Note: the PDK is modified. The flow below ran on ASAP7 with modified .lib files, in which the cells' delays, pin capacitances and power were randomly rescaled. The results are therefore not those of the original ASAP7. The other PDK files (.lef, .gds, wire RC) are unchanged.

**src/rtl/router_port_tx.sv**
```systemverilog
// rtl/router_port_tx.sv - per-port serial packet transmitter for the router ingress lane
// Byte beats go through a one-beat hold register and are serialized as address, pad, payload.
module router_port_tx #(
  parameter int ADDR_W     = 4,
  parameter int PAD_CYCLES = 5,
  parameter int DATA_W     = 8
) (
  input  logic              clk,
  input  logic              reset,
  input  logic [ADDR_W-1:0] s_addr,
  input  logic [DATA_W-1:0] s_data,
  input  logic              s_valid,
  input  logic              s_last,
  output logic              s_ready,
  output logic              din,
  output logic              frame_n,
  output logic              valid_n,
  output logic              busy,
  output logic              underrun
);

  localparam logic [2:0] IDLE  = 3'd0;
  localparam logic [2:0] ADDR  = 3'd1;
  localparam logic [2:0] PAD   = 3'd2;
  localparam logic [2:0] DATA  = 3'd3;
  localparam logic [2:0] STALL = 3'd4;

  localparam int MAX_AP = (ADDR_W > PAD_CYCLES) ? ADDR_W : PAD_CYCLES;
  localparam int MAXC   = (MAX_AP > DATA_W) ? MAX_AP : DATA_W;
  localparam int CNT_W  = $clog2(MAXC + 1);

  logic [2:0]        state;
  logic [CNT_W-1:0]  cnt;
  logic [ADDR_W-1:0] addr_sh;
  logic [DATA_W-1:0] shift;
  logic              shift_last;
  logic [DATA_W-1:0] hold_data;
  logic              hold_valid;
  logic              hold_last;
  logic              last_seen;

  logic              accept;
  logic              src_valid;
  logic [DATA_W-1:0] src_data;
  logic              src_last;
  logic              load;

  assign s_ready   = !hold_valid && !last_seen;
  assign accept    = s_valid && s_ready;
  // A beat accepted this cycle can feed the shifter directly, so a stall ends without an extra bubble.
  assign src_valid = hold_valid || accept;
  assign src_data  = hold_valid ? hold_data : s_data;
  assign src_last  = hold_valid ? hold_last : s_last;

  assign load = ((state == PAD)   && (cnt == CNT_W'(PAD_CYCLES - 1))) ||
                ((state == DATA)  && (cnt == CNT_W'(DATA_W - 1)) && !shift_last && src_valid) ||
                ((state == STALL) && src_valid);

  always_ff @(posedge clk) begin
    if (reset) begin
      state      <= IDLE;
      cnt        <= '0;
      addr_sh    <= '0;
      shift      <= '0;
      shift_last <= 1'b0;
      hold_data  <= '0;
      hold_valid <= 1'b0;
      hold_last  <= 1'b0;
      last_seen  <= 1'b0;
      din        <= 1'b0;
      frame_n    <= 1'b1;
      valid_n    <= 1'b1;
      busy       <= 1'b0;
      underrun   <= 1'b0;
    end else begin
      underrun <= 1'b0;
      if (accept) begin
        hold_valid <= 1'b1;
        hold_data  <= s_data;
        hold_last  <= s_last;
        if (s_last) last_seen <= 1'b1;
      end

      if (load) begin
        state      <= DATA;
        cnt        <= '0;
        shift      <= src_data;
        shift_last <= src_last;
        hold_valid <= 1'b0;
        din        <= src_data[0];
        frame_n    <= (DATA_W == 1) && src_last;
        valid_n    <= 1'b0;
        busy       <= 1'b1;
      end else begin
        case (state)
          IDLE: begin
            if (accept) begin
              state   <= ADDR;
              cnt     <= '0;
              addr_sh <= s_addr;
              din     <= s_addr[0];
              frame_n <= 1'b0;
              valid_n <= 1'b1;
              busy    <= 1'b1;
            end
          end
          ADDR: begin
            if (cnt == CNT_W'(ADDR_W - 1)) begin
              state <= PAD;
              cnt   <= '0;
              din   <= 1'b1;
            end else begin
              cnt     <= cnt + 1'b1;
              addr_sh <= addr_sh >> 1;
              din     <= addr_sh[1];
            end
          end
          PAD: begin
            cnt <= cnt + 1'b1;
          end
          DATA: begin
            if (cnt == CNT_W'(DATA_W - 1)) begin
              din     <= 1'b0;
              valid_n <= 1'b1;
              if (shift_last) begin
                state     <= IDLE;
                frame_n   <= 1'b1;
                busy      <= 1'b0;
                last_seen <= 1'b0;
              end else begin
                state    <= STALL;
                underrun <= 1'b1;
              end
            end else begin
              cnt     <= cnt + 1'b1;
              shift   <= shift >> 1;
              din     <= shift[1];
              frame_n <= (cnt == CNT_W'(DATA_W - 2)) && shift_last;
            end
          end
          STALL: begin
          end
          default: begin
            state   <= IDLE;
            din     <= 1'b0;
            frame_n <= 1'b1;
            valid_n <= 1'b1;
            busy    <= 1'b0;
          end
        endcase
      end
    end
  end

endmodule

```
**config.mk**
```make
export PLATFORM = asap7
export DESIGN_NAME = router_port_tx
export DESIGN_NICKNAME = d
export VERILOG_FILES = /design/src/rtl/router_port_tx.sv
export SDC_FILE = /design/constraint.sdc
export NUM_CORES = 1
export LEC_CHECK = 0
export ABC_AREA = 0
export BUFFER_PORTS_ARGS = -buffer_cell BUFx2_ASAP7_75t_R
export CAP_MARGIN = 20
export CORE_MARGIN = 2.5
export CORE_UTILIZATION = 60
export CORNER = TC
export CTS_BUF_LIST = BUFx16f_ASAP7_75t_R
export DETAILED_ROUTE_END_ITERATION = 8
export PLACE_DENSITY = 0.9
export SKIP_LAST_GASP = 1
export SYNTH_ARGS = -nofsm -noshare
export SYNTH_HDL_FRONTEND = slang
export SYNTH_SLANG_ARGS = --single-unit
export TC_NLDM_LIB_FILES = /design/modified/asap7sc7p5t_AO_RVT_TT_nldm_211120.lib /design/modified/asap7sc7p5t_INVBUF_RVT_TT_nldm_220122.lib /design/modified/asap7sc7p5t_OA_RVT_TT_nldm_211120.lib /design/modified/asap7sc7p5t_SIMPLE_RVT_TT_nldm_211120.lib /design/modified/asap7sc7p5t_SEQ_RVT_TT_nldm_220123.lib
export TNS_END_PERCENT = 30
```
**constraint.sdc**
```tcl
# times in ps, capacitances in fF
create_clock -name clk -period 590 [get_ports clk]
set_clock_uncertainty 5 [all_clocks]
set_input_delay 59 -clock clk [delete_from_list [all_inputs] [get_ports clk]]
set_output_delay 59 -clock clk [all_outputs]
set_load 2 [all_outputs]
```
**asap7_excerpts/config.mk**
```make
# Some lines of asap7/config.mk
# The design's config.mk overrides what is set with ?=.
export DONT_USE_CELLS          = *x1p*_ASAP7* *xp*_ASAP7*
export DONT_USE_CELLS          += SDF* ICG*
export IO_PLACER_H             ?= M4
export IO_PLACER_V             ?= M5
export PLACE_DENSITY ?= 0.60
export MIN_ROUTING_LAYER       ?= M2
export MIN_CLK_ROUTING_LAYER   ?= M4
export MAX_ROUTING_LAYER       ?= M7
```
**asap7_excerpts/tech.lef**
```lef
# Some lines of asap7/lef/asap7_tech_1x_201209.lef
LAYER M2
  TYPE ROUTING ;
  DIRECTION HORIZONTAL ;
  WIDTH 0.018 ;
  PITCH 0.045 0.036 ;
END M2
LAYER M3
  TYPE ROUTING ;
  DIRECTION VERTICAL ;
  PITCH 0.036 ;
  WIDTH 0.018 ;
END M3
LAYER M4
  TYPE ROUTING ;
  DIRECTION HORIZONTAL ;
  PITCH 0.048 ;
  WIDTH 0.024 ;
END M4
LAYER M5
  TYPE ROUTING ;
  DIRECTION VERTICAL ;
  PITCH 0.048 ;
  WIDTH 0.024 ;
END M5
LAYER M6
  TYPE ROUTING ;
  DIRECTION HORIZONTAL ;
  PITCH 0.064 ;
  WIDTH 0.032 ;
END M6
LAYER M7
  TYPE ROUTING ;
  DIRECTION VERTICAL ;
  PITCH 0.064 ;
  WIDTH 0.032 ;
  TYPE ROUTING ;
  DIRECTION VERTICAL ;
END M7
# Some lines of asap7/lef/asap7sc7p5t_28_R_1x_220121a.lef
SITE asap7sc7p5t
  CLASS CORE ;
  SIZE 0.054 BY 0.270 ;
END asap7sc7p5t
```
**asap7_excerpts/setRC.tcl**
```tcl
# Some lines of asap7/setRC.tcl
# kohm/um and fF/um, for estimates until the routed wires are extracted.
set_layer_rc -layer M2 -resistance 4.62311E-02 -capacitance 1.84542E-01
set_layer_rc -layer M3 -resistance 3.63251E-02 -capacitance 1.53955E-01
set_layer_rc -layer M4 -resistance 2.03083E-02 -capacitance 1.89434E-01
set_layer_rc -layer M5 -resistance 1.93005E-02 -capacitance 1.71593E-01
set_layer_rc -layer M6 -resistance 1.18619E-02 -capacitance 1.76146E-01
set_layer_rc -layer M7 -resistance 1.25311E-02 -capacitance 1.47030E-01
set_wire_rc -signal -resistance 3.23151E-02 -capacitance 1.73323E-01
set_wire_rc -clock -resistance 5.13971E-02 -capacitance 1.44549E-01
```
**asap7_excerpts/modified/cells.lib**
```liberty
/* Modified .lib (not the original ASAP7 values) */
/* Excerpt of the modified library that the flow read. It holds, for a selection of cell families,
   the type with the most instances after synthesis (run 1). It also covers part of the worst setup
   path after layout (run 1). Some of that path's arcs have their delay table, with only the index
   points near the path's slews and loads. Where several tables fit an arc's edges, the slowest sets
   its delay; tables that set no delay on this path are left out. Further tables are examples, with
   their first few index points only. All files have the units and conditions of the first. Other
   cells, attributes and tables are omitted. */
/* /design/modified/asap7sc7p5t_AO_RVT_TT_nldm_211120.lib (modified) */
library (asap7sc7p5t_AO_RVT_TT_nldm_211120) {
  delay_model : table_lookup;
  capacitive_load_unit (1,ff);
  leakage_power_unit : "1pW";
  time_unit : "1ps";
  voltage_unit : "1V";
  nom_voltage : 0.7;
  lu_table_template (delay_template_7x7_x1) {
    variable_1 : input_net_transition;
    variable_2 : total_output_net_capacitance;
  }
  cell (AO21x1_ASAP7_75t_R) {
    area : 0.08748;
    leakage_power () {
      value : 173.506;
    }
    pin (Y) {
      direction : output;
      function : "(A1 * A2) + (B)";
      max_capacitance : 46.08;
      timing () {
        related_pin : "B";
        timing_sense : positive_unate;
        timing_type : combinational;
        when : "(!A1 * A2)";
        cell_fall (delay_template_7x7_x1) {
          index_1 ("40, 80, 160");
          index_2 ("2.88, 5.76, 11.52");
          values ( \
            "38.9303, 49.0535, 68.6265", \
            "45.712, 55.9882, 75.7392", \
            "55.5092, 66.0249, 85.7546" \
          );
        }
      }
    }
    pin (A1) {
      direction : input;
      capacitance : 0.428139;
    }
    pin (A2) {
      direction : input;
      capacitance : 0.438915;
    }
    pin (B) {
      direction : input;
      capacitance : 0.439467;
    }
  }
  cell (AO33x2_ASAP7_75t_R) {
    area : 0.1458;
    pin (Y) {
      direction : output;
      function : "(A1 * A2 * A3) + (B1 * B2 * B3)";
      max_capacitance : 92.16;
      timing () {
        related_pin : "B2";
        timing_sense : positive_unate;
        timing_type : combinational;
        when : "(A1 * A2 * !A3 * B1 * B3)";
        cell_rise (delay_template_7x7_x1) {
          index_1 ("20, 40");
          index_2 ("1.44, 2.88");
          values ( \
            "34.2153, 38.9843", \
            "38.8873, 43.6935" \
          );
        }
      }
    }
    pin (A1) {
      direction : input;
      capacitance : 0.379369;
    }
    pin (A2) {
      direction : input;
      capacitance : 0.330304;
    }
    pin (A3) {
      direction : input;
      capacitance : 0.355867;
    }
    pin (B1) {
      direction : input;
      capacitance : 0.404593;
    }
    pin (B2) {
      direction : input;
      capacitance : 0.360274;
    }
    pin (B3) {
      direction : input;
      capacitance : 0.376556;
    }
  }
}
/* /design/modified/asap7sc7p5t_INVBUF_RVT_TT_nldm_220122.lib (modified) */
library (asap7sc7p5t_INVBUF_RVT_TT_nldm_211120) {
  lu_table_template (delay_template_7x7_x1) {
    variable_1 : input_net_transition;
    variable_2 : total_output_net_capacitance;
  }
  cell (BUFx2_ASAP7_75t_R) {
    area : 0.0729;
    leakage_power () {
      value : 177.354;
    }
    pin (Y) {
      direction : output;
      function : "A";
      max_capacitance : 92.16;
      timing () {
        related_pin : "A";
        timing_sense : positive_unate;
        timing_type : combinational;
        cell_rise (delay_template_7x7_x1) {
          index_1 ("5, 10");
          index_2 ("1.44, 2.88");
          values ( \
            "15.768, 18.8551", \
            "17.4231, 20.4454" \
          );
        }
      }
    }
    pin (A) {
      direction : input;
      capacitance : 0.384681;
    }
  }
  cell (INVx1_ASAP7_75t_R) {
    area : 0.04374;
    leakage_power () {
      value : 87.4815;
    }
    pin (Y) {
      direction : output;
      function : "!A";
      max_capacitance : 46.08;
      timing () {
        related_pin : "A";
        timing_sense : negative_unate;
        timing_type : combinational;
        cell_fall (delay_template_7x7_x1) {
          index_1 ("80, 160");
          index_2 ("5.76, 11.52, 23.04");
          values ( \
            "25.4569, 36.7395, 56.7853", \
            "34.4133, 49.7498, 72.6251" \
          );
        }
      }
    }
    pin (A) {
      direction : input;
      capacitance : 0.483544;
    }
  }
}
/* /design/modified/asap7sc7p5t_OA_RVT_TT_nldm_211120.lib (modified) */
library (asap7sc7p5t_OA_RVT_TT_nldm_211120) {
  lu_table_template (delay_template_7x7_x1) {
    variable_1 : input_net_transition;
    variable_2 : total_output_net_capacitance;
  }
  power_lut_template (power_template_7x7_x1) {
    variable_1 : input_transition_time;
    variable_2 : total_output_net_capacitance;
  }
  cell (OA21x2_ASAP7_75t_R) {
    area : 0.10206;
    leakage_power () {
      value : 177.822;
    }
    pin (Y) {
      direction : output;
      function : "(A1 * B) + (A2 * B)";
      max_capacitance : 92.16;
      timing () {
        related_pin : "A1";
        timing_sense : positive_unate;
        timing_type : combinational;
        cell_rise (delay_template_7x7_x1) {
          index_1 ("5, 10");
          index_2 ("1.44, 2.88");
          values ( \
            "18.5107, 21.7472", \
            "19.8454, 23.0797" \
          );
        }
      }
      internal_power () {
        related_pin : "B";
        when : "(!A1 * A2)";
        rise_power (power_template_7x7_x1) {
          index_1 ("5, 10");
          index_2 ("1.44, 2.88, 5.76");
          values ( \
            "0.125291, 0.131346, 0.137489", \
            "0.12262, 0.128492, 0.134792" \
          );
        }
      }
    }
    pin (A1) {
      direction : input;
      capacitance : 0.393826;
    }
    pin (A2) {
      direction : input;
      capacitance : 0.415273;
    }
    pin (B) {
      direction : input;
      capacitance : 0.406584;
    }
  }
}
/* /design/modified/asap7sc7p5t_SIMPLE_RVT_TT_nldm_211120.lib (modified) */
library (asap7sc7p5t_SIMPLE_RVT_TT_nldm_211120) {
  lu_table_template (delay_template_7x7_x1) {
    variable_1 : input_net_transition;
    variable_2 : total_output_net_capacitance;
  }
  power_lut_template (power_template_7x7_x1) {
    variable_1 : input_transition_time;
    variable_2 : total_output_net_capacitance;
  }
  cell (AND3x1_ASAP7_75t_R) {
    area : 0.08748;
    leakage_power () {
      value : 88.6688;
    }
    pin (Y) {
      direction : output;
      function : "(A * B * C)";
      max_capacitance : 46.08;
    }
    pin (A) {
      direction : input;
      capacitance : 0.613345;
    }
    pin (B) {
      direction : input;
      capacitance : 0.575136;
    }
    pin (C) {
      direction : input;
      capacitance : 0.574382;
    }
  }
  cell (AND3x2_ASAP7_75t_R) {
    area : 0.10206;
    pin (Y) {
      direction : output;
      function : "(A * B * C)";
      max_capacitance : 92.16;
      timing () {
        related_pin : "C";
        timing_sense : positive_unate;
        timing_type : combinational;
        cell_rise (delay_template_7x7_x1) {
          index_1 ("80, 160");
          index_2 ("2.88, 5.76, 11.52");
          values ( \
            "36.3576, 42.3201, 52.6916", \
            "42.6745, 48.7688, 59.3096" \
          );
        }
      }
    }
    pin (A) {
      direction : input;
      capacitance : 0.614076;
    }
    pin (B) {
      direction : input;
      capacitance : 0.572837;
    }
    pin (C) {
      direction : input;
      capacitance : 0.607479;
    }
  }
  cell (NAND2x1_ASAP7_75t_R) {
    area : 0.08748;
    leakage_power () {
      value : 134.116;
    }
    pin (Y) {
      direction : output;
      function : "(!A) + (!B)";
      max_capacitance : 46.08;
      timing () {
        related_pin : "A";
        timing_sense : negative_unate;
        timing_type : combinational;
        cell_rise (delay_template_7x7_x1) {
          index_1 ("5, 10");
          index_2 ("0.72, 1.44");
          values ( \
            "9.6507, 12.4074", \
            "11.246, 14.0932" \
          );
        }
      }
      internal_power () {
        related_pin : "B";
        rise_power (power_template_7x7_x1) {
          index_1 ("5, 10, 20");
          index_2 ("0.72, 1.44");
          values ( \
            "0.172567, 0.179431", \
            "0.165778, 0.171156", \
            "0.159062, 0.163154" \
          );
        }
      }
    }
    pin (A) {
      direction : input;
      capacitance : 0.871361;
    }
    pin (B) {
      direction : input;
      capacitance : 0.871491;
    }
  }
  cell (NOR2x1_ASAP7_75t_R) {
    area : 0.08748;
    leakage_power () {
      value : 145.251;
    }
    pin (Y) {
      direction : output;
      function : "(!A * !B)";
      max_capacitance : 46.08;
      timing () {
        related_pin : "A";
        timing_sense : negative_unate;
        timing_type : combinational;
        cell_rise (delay_template_7x7_x1) {
          index_1 ("5, 10");
          index_2 ("0.72, 1.44, 2.88");
          values ( \
            "9.68598, 12.614, 18.3823", \
            "11.2552, 14.2064, 20.0046" \
          );
        }
      }
    }
    pin (A) {
      direction : input;
      capacitance : 0.961306;
    }
    pin (B) {
      direction : input;
      capacitance : 0.976493;
    }
  }
  cell (OR4x1_ASAP7_75t_R) {
    area : 0.10206;
    leakage_power () {
      value : 141.235;
    }
    pin (Y) {
      direction : output;
      function : "(A) + (B) + (C) + (D)";
      max_capacitance : 46.08;
      timing () {
        related_pin : "A";
        timing_sense : positive_unate;
        timing_type : combinational;
        cell_rise (delay_template_7x7_x1) {
          index_1 ("5, 10, 20");
          index_2 ("0.72, 1.44, 2.88");
          values ( \
            "10.1224, 12.4216, 16.7889", \
            "11.3935, 13.682, 18.0533", \
            "13.5797, 15.8695, 20.2465" \
          );
        }
      }
    }
    pin (A) {
      direction : input;
      capacitance : 0.405399;
    }
    pin (B) {
      direction : input;
      capacitance : 0.375261;
    }
    pin (C) {
      direction : input;
      capacitance : 0.372488;
    }
    pin (D) {
      direction : input;
      capacitance : 0.385718;
    }
  }
}
/* /design/modified/asap7sc7p5t_SEQ_RVT_TT_nldm_220123.lib (modified) */
library (asap7sc7p5t_SEQ_RVT_TT_nldm_220123) {
  lu_table_template (delay_template_7x7) {
    variable_1 : input_net_transition;
    variable_2 : total_output_net_capacitance;
  }
  power_lut_template (passive_power_template_7x1) {
    variable_1 : input_transition_time;
  }
  cell (DFFHQNx1_ASAP7_75t_R) {
    area : 0.2916;
    leakage_power () {
      value : 360.687;
    }
    pin (QN) {
      direction : output;
      function : "IQN";
      max_capacitance : 46.08;
      timing () {
        related_pin : "CLK";
        timing_sense : non_unate;
        timing_type : rising_edge;
        cell_rise (delay_template_7x7) {
          index_1 ("5, 10, 20");
          index_2 ("5.76, 11.52");
          values ( \
            "69.3524, 91.8053", \
            "70.9969, 93.45", \
            "74.0938, 96.5466" \
          );
        }
      }
    }
    pin (CLK) {
      direction : input;
      capacitance : 0.446252;
      internal_power () {
        when : "(!D * !QN)";
        fall_power (passive_power_template_7x1) {
          index_1 ("5, 10");
          values ( \
            "0.378732, 0.376467" \
          );
        }
      }
    }
    pin (D) {
      direction : input;
      capacitance : 0.525293;
    }
    ff (IQN,IQNN) {
      clocked_on : "CLK";
      next_state : "!D";
    }
  }
}
```
The following results are with the modified .lib, not the original.
== Cells and area after synthesis (run 1), for the excerpt's cell types ==
{| class="wikitable"
|+ Instances and area
! cell !! number !! area of all instances (um^2)
|-
| DFFHQNx1 || 34 || 9.914
|-
| INVx1 || 26 || 1.137
|-
| OA21x2 || 25 || 2.552
|-
| NAND2x1 || 24 || 2.100
|-
| BUFx2 || 24 || 1.750
|-
| AND3x1 || 15 || 1.312
|-
| AO21x1 || 13 || 1.137
|-
| NOR2x1 || 10 || 0.875
|-
| OR4x1 || 3 || 0.306
|-
| AO33x2 || 1 || 0.146
|-
| AND3x2 || 1 || 0.102
|-
| other types (21) || 83 || 10.410
|-
| total || 259 || 31.741
|}

== Cell delays on the worst setup path of the routed design (run 1) ==
Loads are pin plus wire capacitance. Wire resistance can move a delay away from a plain table lookup.

* Path type: register -> register
* Clock arrival at the launching flip-flop: 35.2 ps

{| class="wikitable"
|+ Arcs
! cell !! timing arc !! edge in and out !! input wire delay (ps) !! input slew (ps) !! output load (fF) !! cell delay (ps)
|-
| DFFHQNx1 || CLK to QN || rise to rise || 0.0 || 9.7 || 8.95 || 83.0
|-
| INVx1 || A to Y || rise to fall || 0.5 || 86.5 || 8.70 || 31.6
|-
| AO21x1 || B to Y || fall to fall || 0.4 || 42.5 || 3.51 || 41.4
|-
| AOI22x1 || B1 to Y || fall to rise || 0.2 || 30.7 || 8.20 || 50.1
|-
| AND3x2 || C to Y || rise to rise || 1.5 || 86.1 || 3.81 || 38.6
|-
| AO33x2 || B2 to Y || rise to rise || 0.3 || 22.1 || 0.59 || 31.9
|}

* Data arrival time: 314.7 ps
* Data required time: 607.1 ps
* Path slack: 292.4 ps

The following results are with the modified .lib, not the original.
==> results of run 1 <==
[metrics by stage]
stage	instances	power (W)
3_3_place_gp	297	0.00007712
4_1_cts	305	0.0001636
3_5_place_dp	297	0.00007743
5_1_grt	305	0.0001678
2_1_floorplan	259	0.00007648
6_report	305	0.0001634
[path summary, 6_finish.rpt]
path               from   endpoint  cells after the start
max reg2reg  hold_valid     cnt[3]                      5
min reg2reg   hold_last  hold_last                      2
min               reset  hold_last                      2
max          hold_valid     cnt[3]                      5
[worst register-to-register path: stages (launching register included)]
cell and delay [ps]:
DFFHQNx1 83, INVx1 32, AO21x1 42, AOI22x1 50, AND3x2 40, AO33x2 32
[routing by layer]
metal	GRT usage, %	wire (µm)	vias to the layer above
M1	-	-	872
M6	0	0	0
M7	0	0	-
M3	8.594	271	123
M4	1.985	55	15
M2	10.15	227	1161
M5	1.541	18	0
[cells by family after synthesis]
family,Yosys count
and+or+nand+nor,84
AOI/OAI and AO/OA,80
DFF,34
buffers and inverters,61
[state kept, by name (all words and copies together), names as in the netlist]
register    count
hold_data       8
valid_n         1
frame_n         1
underrun        1
state           3
shift_last      1
last_seen       1
hold_valid      1
din             1
busy            1
cnt             4
addr_sh         3
shift           7
hold_last       1
[cell usage in the layout (no fill, tap or decap), types with 3 or more instances in the layout]
cell / count
DFFHQNx1: 34
INVx1: 26
BUFx2: 21
AND2x2: 13
OR4x1: 3
OA31x2: 8
AND4x2: 7
AND4x1: 3
OAI21x1: 3
AO21x1: 13
NAND2x1: 24
AO32x1: 5
BUFx16f: 5
OA21x2: 25
OA211x2: 17
AND3x1: 15
NOR2x1: 10
AOI21x1: 5
[final cells by class]
type	count	area [µm²]	share of cell area [%]
Inverter	26	1.137	3.400
Sequential cell	34	9.914	29.64
Tap cell	52	1.516	4.534
Clock inverter	3	0.2916	0.8718
Timing Repair Buffer	21	1.531	4.577
Multi-Input combinational cell	164	17.45	52.18
Clock buffer	5	1.604	4.795
[power groups by stage]
stage                     registers (W)  clock network, W  logic [W]
final                         0.0000531         0.0000866  0.0000237
after global routing          0.0000533         0.0000894  0.0000251
after CTS                     0.0000531         0.0000869  0.0000236
after global placement        0.0000539                 0  0.0000232
after detailed placement      0.0000540                 0  0.0000235
after floorplan               0.0000520                 0  0.0000245
==> summary.md, run 1 <==
| Metric | Value |
|---|---|
| WP data required | `607 ps` |
| CTS max path bufs | `2` |
| Clock root cell | `BUFx16f` |
| Fillers | `267` |
| Syn_nets | `275` |
| Leak Pwr | `39.28 nW` |
| Maximum VDD drop | `1796 µV` |
| Critical-path top delay cell | `DFFHQNx1` |
| Die Wd | `12.27 µm` |
| Total Wirelength | `573 µm` |
| CP cell instances | `INVx1, AO21x1, AOI22x1, AND3x2, AO33x2` |
| CP Buf/Inv Count | `1` |
| H-tree depth | `2` |
| Net Switching | `0.00004538 W` |
| Xor and xnor area share after synthesis | `0%` |
| Cell Area, Placed | `31.55 µm²` |
| Share of total power in the clock network | `53.0%` |
| CP peak stage delay | `83 ps` |
| Min Hold Slack | `41.70 ps` |
| IO Pins | `22` |
| Setup slack at placement | `293.6 ps` |
| Async set-reset flop share out of synthesis | `0%` |
| Final instance area | `33.45 µm²` |
| # rows | `26` |
| Die area | `150.6 µm²` |
| Max Slew Vio Count | `0` |
| Cell variety after synth | `32` |
| Flops & latches, synth | `34` |
| Avg WL per Cell | `1.879 µm` |
| DR vias | `2171` |
| DRC | `0` |
| Power per cell area | `4884 nW/µm²` |
| Vias per cell | `7.118` |
| Clk slew on worst S/H paths | `10 ps` |
| Cells after Synth | `259` |
| Final setup viols | `0` |
| Warnings, synthesis | `1` |
| Core area | `50.42 µm²` |
| Setup TNS | `0 ps` |
| First-pass GRT wire length | `902 µm` |
| Post-synth top cells | `DFFHQNx1, INVx1, OA21x2` |
| WP data arrival | `315 ps` |
| Initial DRC count | `44` |
| Switching Share | `27.78%` |
| Syn_area_per_cell | `0.1226 µm²` |
| Port Buffers | `21` |
| Post-CTS Setup Bufs | `0` |
| Fmax | `3360 MHz` |
| Pin count of the biggest net entering global routing | `24` |
| ANT cells | `0` |
| Post-CTS sizing | `0` |
| Yosys top cell by area | `DFFHQNx1` |
| # hold bufs at CTS | `0` |
| Nets | `268` |
| Largest family of logic cells by synthesized area | `compound AO/OA/AOI/OAI gates` |
| Ys flop type | `DFFHQNx1` |
| Top cell family by delay on the critical path | `compound AO/OA/AOI/OAI gates` |
| Remaining Overflow, GRT | `0` |
| Area grow syn2layout | `5.373%` |
| Critical path peak fanout | `12` |
| Internal power | `0.0001180 W` |
| DP HPWL | `418.7 µm` |
| Share of layout cells above drive strength 1 | `41.90%` |
| Adder-Cell Fraction of Synth Area | `0%` |
| CP Launch Type | `flop` |
| CTS tree | `built` |
| Die Y | `12.27 µm` |
| Antenna viol nets, final | `0` |
| Crit path kind | `reg -> reg` |
| Vias in the first global route | `1919` |
| Minimum clock period | `297.6 ps` |
| Cell Area, Synth | `31.74 µm²` |
| TritonCTS Sinks | `34` |
| Sequential-to-total area share from yosys stat | `31.24%` |
| Simple-Gate Fraction of Synth Area | `24.71%` |
| Top-count cell post-synth | `DFFHQNx1` |
| Gpl congestion | `0.5171` |
| Synth top area cells | `DFFHQNx1, OA21x2, NAND2x1` |
| Max_cap viols | `0` |
| Unrepaired setup endpoints after global routing | `no` |
| Area share of the largest cell type after synthesis | `31.24%` |
| Slew HR | `65.98%` |
| Reg2reg setup slack | `292 ps` |
| Post-synthesis compound-gate area fraction | `30.27%` |
| Final hold vios | `0` |
| Crit end category | `flop` |
| All-Layer GR Usage | `4.577%` |
| Comb power frac | `14.5%` |
| Starting Density | `62.96%` |
| Final critical-path share of the clock period | `50.45%` |
| Final critical-path setup slack | `292.4 ps` |
| Worst-Skew Late Latency | `35 ps` |
| Drt pass-1 iters | `3` |
| Least-Margin Pin Slew | `108.9 ps` |
| Fin util | `66.34%` |
| Outcome | `complete, no violations` |
| CTS buffer count | `5` |
| Seq pwr share | `32.5%` |
| HP Class | `in -> reg` |
Power figures use the tool's default switching activity.
==> run 2: changes to the inputs <==
--- a/config.mk
+++ b/config.mk
@@ -9,11 +9,11 @@
 export BUFFER_PORTS_ARGS = -buffer_cell BUFx2_ASAP7_75t_R
 export CAP_MARGIN = 20
 export CORE_MARGIN = 2.5
-export CORE_UTILIZATION = 60
+export CORE_UTILIZATION = 54
 export CORNER = TC
 export CTS_BUF_LIST = BUFx16f_ASAP7_75t_R
 export DETAILED_ROUTE_END_ITERATION = 8
-export PLACE_DENSITY = 0.9
+export PLACE_DENSITY = 0.86
 export SKIP_LAST_GASP = 1
 export SYNTH_ARGS = -nofsm -noshare
 export SYNTH_HDL_FRONTEND = slang
==> constraint.sdc (replaced) <==
# times in ps, capacitances in fF
create_clock -name clk -period 260 [get_ports clk]
set_clock_uncertainty 5 [all_clocks]
set_input_delay 26 -clock clk [delete_from_list [all_inputs] [get_ports clk]]
set_output_delay 26 -clock clk [all_outputs]
set_load 2 [all_outputs]
The following results are with the modified .lib, not the original.
==> run 2 against run 1 <==
  * Sequential share of layout area decreased by 0.93 points
  * Sequential cell count unchanged
  * Sequential power rose by 120%
  * Clock-buffer cell count unchanged
  * Clock power up 110%
==> summary.md, run 2 (same netlist as run 1, synthesis figures left out) <==
| Metric | Value |
|---|---|
| Commonest cells after routing, fill and taps aside | `DFFHQNx1, INVx1, OA21x2` |
| H-tree depth | `2` |
| Vias in the first global route | `1999` |
| Post-CTS sizing | `0` |
| Area grow syn2layout | `8.772%` |
| Fmax | `4050 MHz` |
| Die area | `160.4 µm²` |
| Die Wd | `12.67 µm` |
| Nets | `281` |
| Vias per cell | `6.969` |
| Worst R2R Path Depth | `5` |
| WP data required | `278 ps` |
| Power per cell area | `10510 nW/µm²` |
| CTS max path bufs | `2` |
| DP HPWL | `429.8 µm` |
| Antenna viol nets, final | `0` |
| Crit path kind | `reg -> reg` |
| DR vias | `2230` |
| Gpl congestion | `0.5263` |
| Unrepaired setup endpoints after global routing | `no` |
| Starting Density | `57.18%` |
| Worst Hold Path Cells | `2` |
| ANT cells | `0` |
| Clk slew on worst S/H paths | `9 ps` |
| Die Y | `12.67 µm` |
| Reg-to-reg endpoint | `cnt[3]` |
| Remaining Overflow, GRT | `0` |
| R2R Path Start | `cnt[0]` |
| Least-Margin Pin Slew | `87.40 ps` |
| # rows | `27` |
| Maximum VDD drop | `3092 µV` |
| Pin count of the biggest net entering global routing | `24` |
| Final critical-path setup slack | `13.11 ps` |
| Critical-path top delay cell | `DFFHQNx1` |
| Max Slew Vio Count | `0` |
| M4 routed WL | `58 µm` |
| Post-CTS Setup Bufs | `0` |
| Crit end category | `flop` |
| Minimum clock period | `246.9 ps` |
| IO Pins | `22` |
| Port Buffers | `21` |
| Outcome | `complete, no violations` |
| Share of layout cells above drive strength 1 | `44.36%` |
| WP data arrival | `265 ps` |
| Detail Route M3 WL | `274 µm` |
| Biggest regs | `hold_data: 8 flops, shift: 7 flops, cnt: 4 flops` |
| DRC | `0` |
| All-Layer GR Usage | `4.404%` |
| Worst-Skew Late Latency | `35 ps` |
| # hold bufs at CTS | `0` |
| HP Class | `in -> reg` |
| Total power | `0.0003629 W` |
| Top cell family by delay on the critical path | `compound AO/OA/AOI/OAI gates` |
| Max reg flops | `8` |
| CP peak stage delay | `63 ps` |
| Critical path peak fanout | `11` |
| CTS tree | `built` |
| CP cell instances | `BUFx3, AND3x1, AOI22x1, AND3x2, AO33x2` |
| Largest Register | `hold_data` |
| Commonest non-fill, non-tap cell in the layout | `DFFHQNx1` |
| Cell Count, Final, Fillers Out | `320` |
| Clock root cell | `BUFx16f` |
| Leak Pwr | `41.61 nW` |
| Setup TNS | `0 ps` |
| Reg2reg setup slack | `13 ps` |
| CP Launch Type | `flop` |
| Final setup viols | `0` |
| Final critical-path share of the clock period | `94.96%` |
| Avg WL per Cell | `1.828 µm` |
| CP Buf/Inv Count | `1` |
| Crit path depth | `5` |
| Max_cap viols | `0` |
| TritonCTS Sinks | `34` |
| CTS buffer count | `5` |
| Setup slack at placement | `14.11 ps` |
| Min Hold Slack | `9.436 ps` |
| Final hold vios | `0` |
| Worst setup endpoint | `cnt[3]` |
| Total Wirelength | `585 µm` |
| Drt pass-1 iters | `4` |
| Initial DRC count | `52` |
| Wire length on M2 | `233 µm` |
| Cells after DPL | `312` |
| First-pass GRT wire length | `947 µm` |
| Crit path launch | `cnt[0]` |
| Slew HR | `72.69%` |
| Core area | `55.51 µm²` |
## run 2: cell types whose count changed in the layout (fill, tap and decap cells not counted)
cell,delta
INVx4,-2
INVx1,+1
BUFx3,+13
INVx3,+1
INVx6,-1
INVx2,+1
## run 2: power breakdown
group / internal (W) / leakage (nW) / total [W] / switching (W)
sequential: 0.000112 / 11.9 / 0.000119 / 0.00000670
clock: 0.000125 / 3.59 / 0.000184 / 0.0000587
combinational: 0.0000301 / 26.2 / 0.0000602 / 0.0000301
total: 0.000267 / 41.6 / 0.000363 / 0.0000955
## run 2: worst min-delay path by stage
stage,end,startpoint
after detailed placement,shift[6],reset
final,hold_last,reset
after global placement,shift[6],reset
after global routing,shift[6],reset
after floorplan,hold_last,s_last
after CTS,hold_last,reset
## run 2: layout make-up
type	instances	area, µm²
fill	296	20.98
clock inverter	3	0.1750
clock buffer	5	1.604
sequential	34	9.914
multi-input combinational	164	17.45
timing repair buffer	34	2.668
inverter	26	1.137
tap	54	1.575
## run 2: per-layer routing
| layer | track usage, % | vias to the layer above | part of all wire [%] |
|---|---|---|---|
| M6 | 0 | 0 | 0 |
| M3 | 8.037 | 126 | 47 |
| M5 | 1.420 | 0 | 3.2 |
| M2 | 10.02 | 1186 | 40 |
| M7 | 0 | - | 0 |
| M1 | - | 898 | - |
| M4 | 1.979 | 20 | 9.9 |
## run 2: metrics by stage
stage / area, µm² / util, %
floorplan: 31.74 / -
finish: 34.53 / 62.20
CTS: 34.53 / 62.20
global route: 34.53 / 62.20
detailed placement: 32.75 / 59.00
global placement: 32.75 / 59.00
==> run 3: changes to the inputs <==
--- a/config.mk
+++ b/config.mk
@@ -14,6 +14,7 @@
 export CTS_BUF_LIST = BUFx16f_ASAP7_75t_R
 export DETAILED_ROUTE_END_ITERATION = 8
 export PLACE_DENSITY = 0.86
+export SETUP_SLACK_MARGIN = 20.0
 export SKIP_LAST_GASP = 1
 export SYNTH_ARGS = -nofsm -noshare
 export SYNTH_HDL_FRONTEND = slang
The following results are with the modified .lib, not the original.
==> run 3 against run 2 <==
  * Clock power hardly changed
  * Sequential share of layout area decreased by 0.26 points
  * Register-to-register slack better by 8 ps
  * Critical path depth unchanged
  * Sequential cell count did not move
  * Core utilization is 0.66 points higher
  * Die area did not move
  * Wire length is 0.85% higher
  * Maximum frequency is 3.3% higher
  * Cell count increased by 0.94%
==> summary.md, run 3 (same netlist as run 1, synthesis figures left out) <==
| Metric | Value |
|---|---|
| Outcome | `complete, no violations` |
| Max Slew Vio Count | `0` |
| # rows | `27` |
| H-tree depth | `2` |
| WP data arrival | `256 ps` |
| Power per cell area | `10390 nW/µm²` |
| Commonest cells after routing, fill and taps aside | `DFFHQNx1, INVx1, OA21x2` |
| Final critical-path share of the clock period | `91.94%` |
| Gpl congestion | `0.5263` |
| Die Y | `12.67 µm` |
| IO Pins | `22` |
| Net Switching | `0.00009524 W` |
| CTS tree | `built` |
| Reg-to-reg endpoint | `state[0]` |
| Setup TNS | `0 ps` |
| Worst Hold Path Cells | `2` |
| Core area | `55.51 µm²` |
| Switching Share | `26.26%` |
| TritonCTS Sinks | `34` |
| Unrepaired setup endpoints after global routing | `yes` |
| Biggest regs | `hold_data: 8 flops, shift: 7 flops, cnt: 4 flops` |
| # hold bufs at CTS | `0` |
| CP peak stage delay | `68 ps` |
| Critical path peak fanout | `7` |
| Vias in the first global route | `2008` |
| HP Class | `in -> reg` |
| Crit path launch | `cnt[1]` |
| Initial DRC count | `51` |
| Worst R2R Path Depth | `5` |
| Remaining Overflow, GRT | `0` |
| Crit path kind | `reg -> reg` |
| Pin count of the biggest net entering global routing | `24` |
| Clk slew on worst S/H paths | `9 ps` |
| Seq pwr share | `32.7%` |
| Nets | `284` |
| Worst-Skew Late Latency | `35 ps` |
| Comb power frac | `16.6%` |
| Fillers | `291` |
| Total Wirelength | `590 µm` |
| Die area | `160.4 µm²` |
| Final setup viols | `0` |
| All-Layer GR Usage | `4.421%` |
| Leak Pwr | `42.94 nW` |
| Avg WL per Cell | `1.827 µm` |
| Hold path start | `reset` |
| DR vias | `2237` |
| Clock root cell | `BUFx16f` |
| R2R Path Start | `cnt[1]` |
| Share of total power in the clock network | `50.7%` |
| Starting Density | `57.18%` |
| First-pass GRT wire length | `950 µm` |
| Share of layout cells above drive strength 1 | `46.10%` |
| ANT cells | `0` |
| Area grow syn2layout | `9.921%` |
| CP Launch Type | `flop` |
| Worst Hold Path EP | `hold_last` |
| Slew HR | `80.77%` |
| Largest Register | `hold_data` |
| Minimum clock period | `239.1 ps` |
| DRC | `0` |
| WP data required | `277 ps` |
| CTS max path bufs | `2` |
| Commonest non-fill, non-tap cell in the layout | `DFFHQNx1` |
| Reg2reg setup slack | `21 ps` |
| Final hold vios | `0` |
| Min Hold Slack | `9.953 ps` |
| Maximum VDD drop | `3095 µV` |
| Drt pass-1 iters | `4` |
| Critical-path top delay cell | `DFFHQNx2` |
| CP cell instances | `NOR2x1, AND3x1, AO32x1, AO21x2, OA31x2` |
| CTS buffer count | `5` |
| Max_cap viols | `0` |
| Die Wd | `12.67 µm` |
| Crit end category | `flop` |
| DP HPWL | `429.8 µm` |
| Least-Margin Pin Slew | `61.55 ps` |
| Fmax | `4183 MHz` |
| Port Buffers | `21` |
| Vias per cell | `6.926` |
| Antenna viol nets, final | `0` |
| Max reg flops | `8` |
| Internal power | `0.0002674 W` |
[run 3: routing by layer]
| layer | up-vias | global-route usage [%] | wire length (µm) |
|---|---|---|---|
| M6 | 0 | 0 | 0 |
| M7 | - | 0 | 0 |
| M2 | 1193 | 10.06 | 230 |
| M1 | 904 | - | - |
| M3 | 124 | 8.074 | 279 |
| M4 | 16 | 1.979 | 61 |
| M5 | 0 | 1.420 | 18 |
[run 3: power by group through the flow]
stage          Combinational, W  Sequential, W  Clock, W
2_1_floorplan         0.0000554       0.000118         0
3_3_place_gp          0.0000592       0.000120         0
3_5_place_dp          0.0000595       0.000120         0
4_1_cts               0.0000602       0.000119  0.000187
5_1_grt               0.0000638       0.000119  0.000193
6_report              0.0000602       0.000119  0.000184
[run 3: critical path: cells and delay by family, from the launching register on]
family / cells / cell delay, ps
AO/OA/AOI/OAI: 3 / 106
AND/OR/NAND/NOR: 2 / 46
flip-flops: 1 / 68
[run 3: per-stage QoR]
stage | std cells | area (µm²) | total power [W] | util (%) | worst slack (ps)
final | 323 | 34.89 | 0.0003627 | 62.86 | 20.94
after detailed placement | 312 | 32.75 | 0.0001799 | 59.00 | 14.11
after global placement | 312 | 32.75 | 0.0001794 | 59.00 | 12.51
after global routing | 323 | 34.89 | 0.0003755 | 62.86 | 19.23
after floorplan | 259 | 31.74 | 0.0001735 | - | 26.64
after CTS | 323 | 34.85 | 0.0003653 | 62.78 | 19.25
[run 3: timing repair]
item / 4_1_cts / 5_1_grt
pin swaps: 1 / 1
setup buffers: 3 / 0
endpoints found under the setup margin: 3 / 5
gates resized for setup: 0 / 3
[run 3: cell type report]
type                            instances  area [µm²]  area share (%)
Multi-Input combinational cell        164       17.48           50.10
Sequential cell                        34       9.929           28.46
Timing Repair Buffer                   37       2.989           8.567
Clock buffer                            5       1.604           4.597
Tap cell                               54       1.575           4.513
Inverter                               26       1.137           3.260
Clock inverter                          3      0.1750          0.5015
[run 3: how the worst max path moves through the flow]
stage / to / slack [ps]
floorplan: din / 27
global placement: state[0] / 13
detailed placement: cnt[3] / 14
CTS: state[0] / 19
global route: state[0] / 19
finish: state[0] / 21
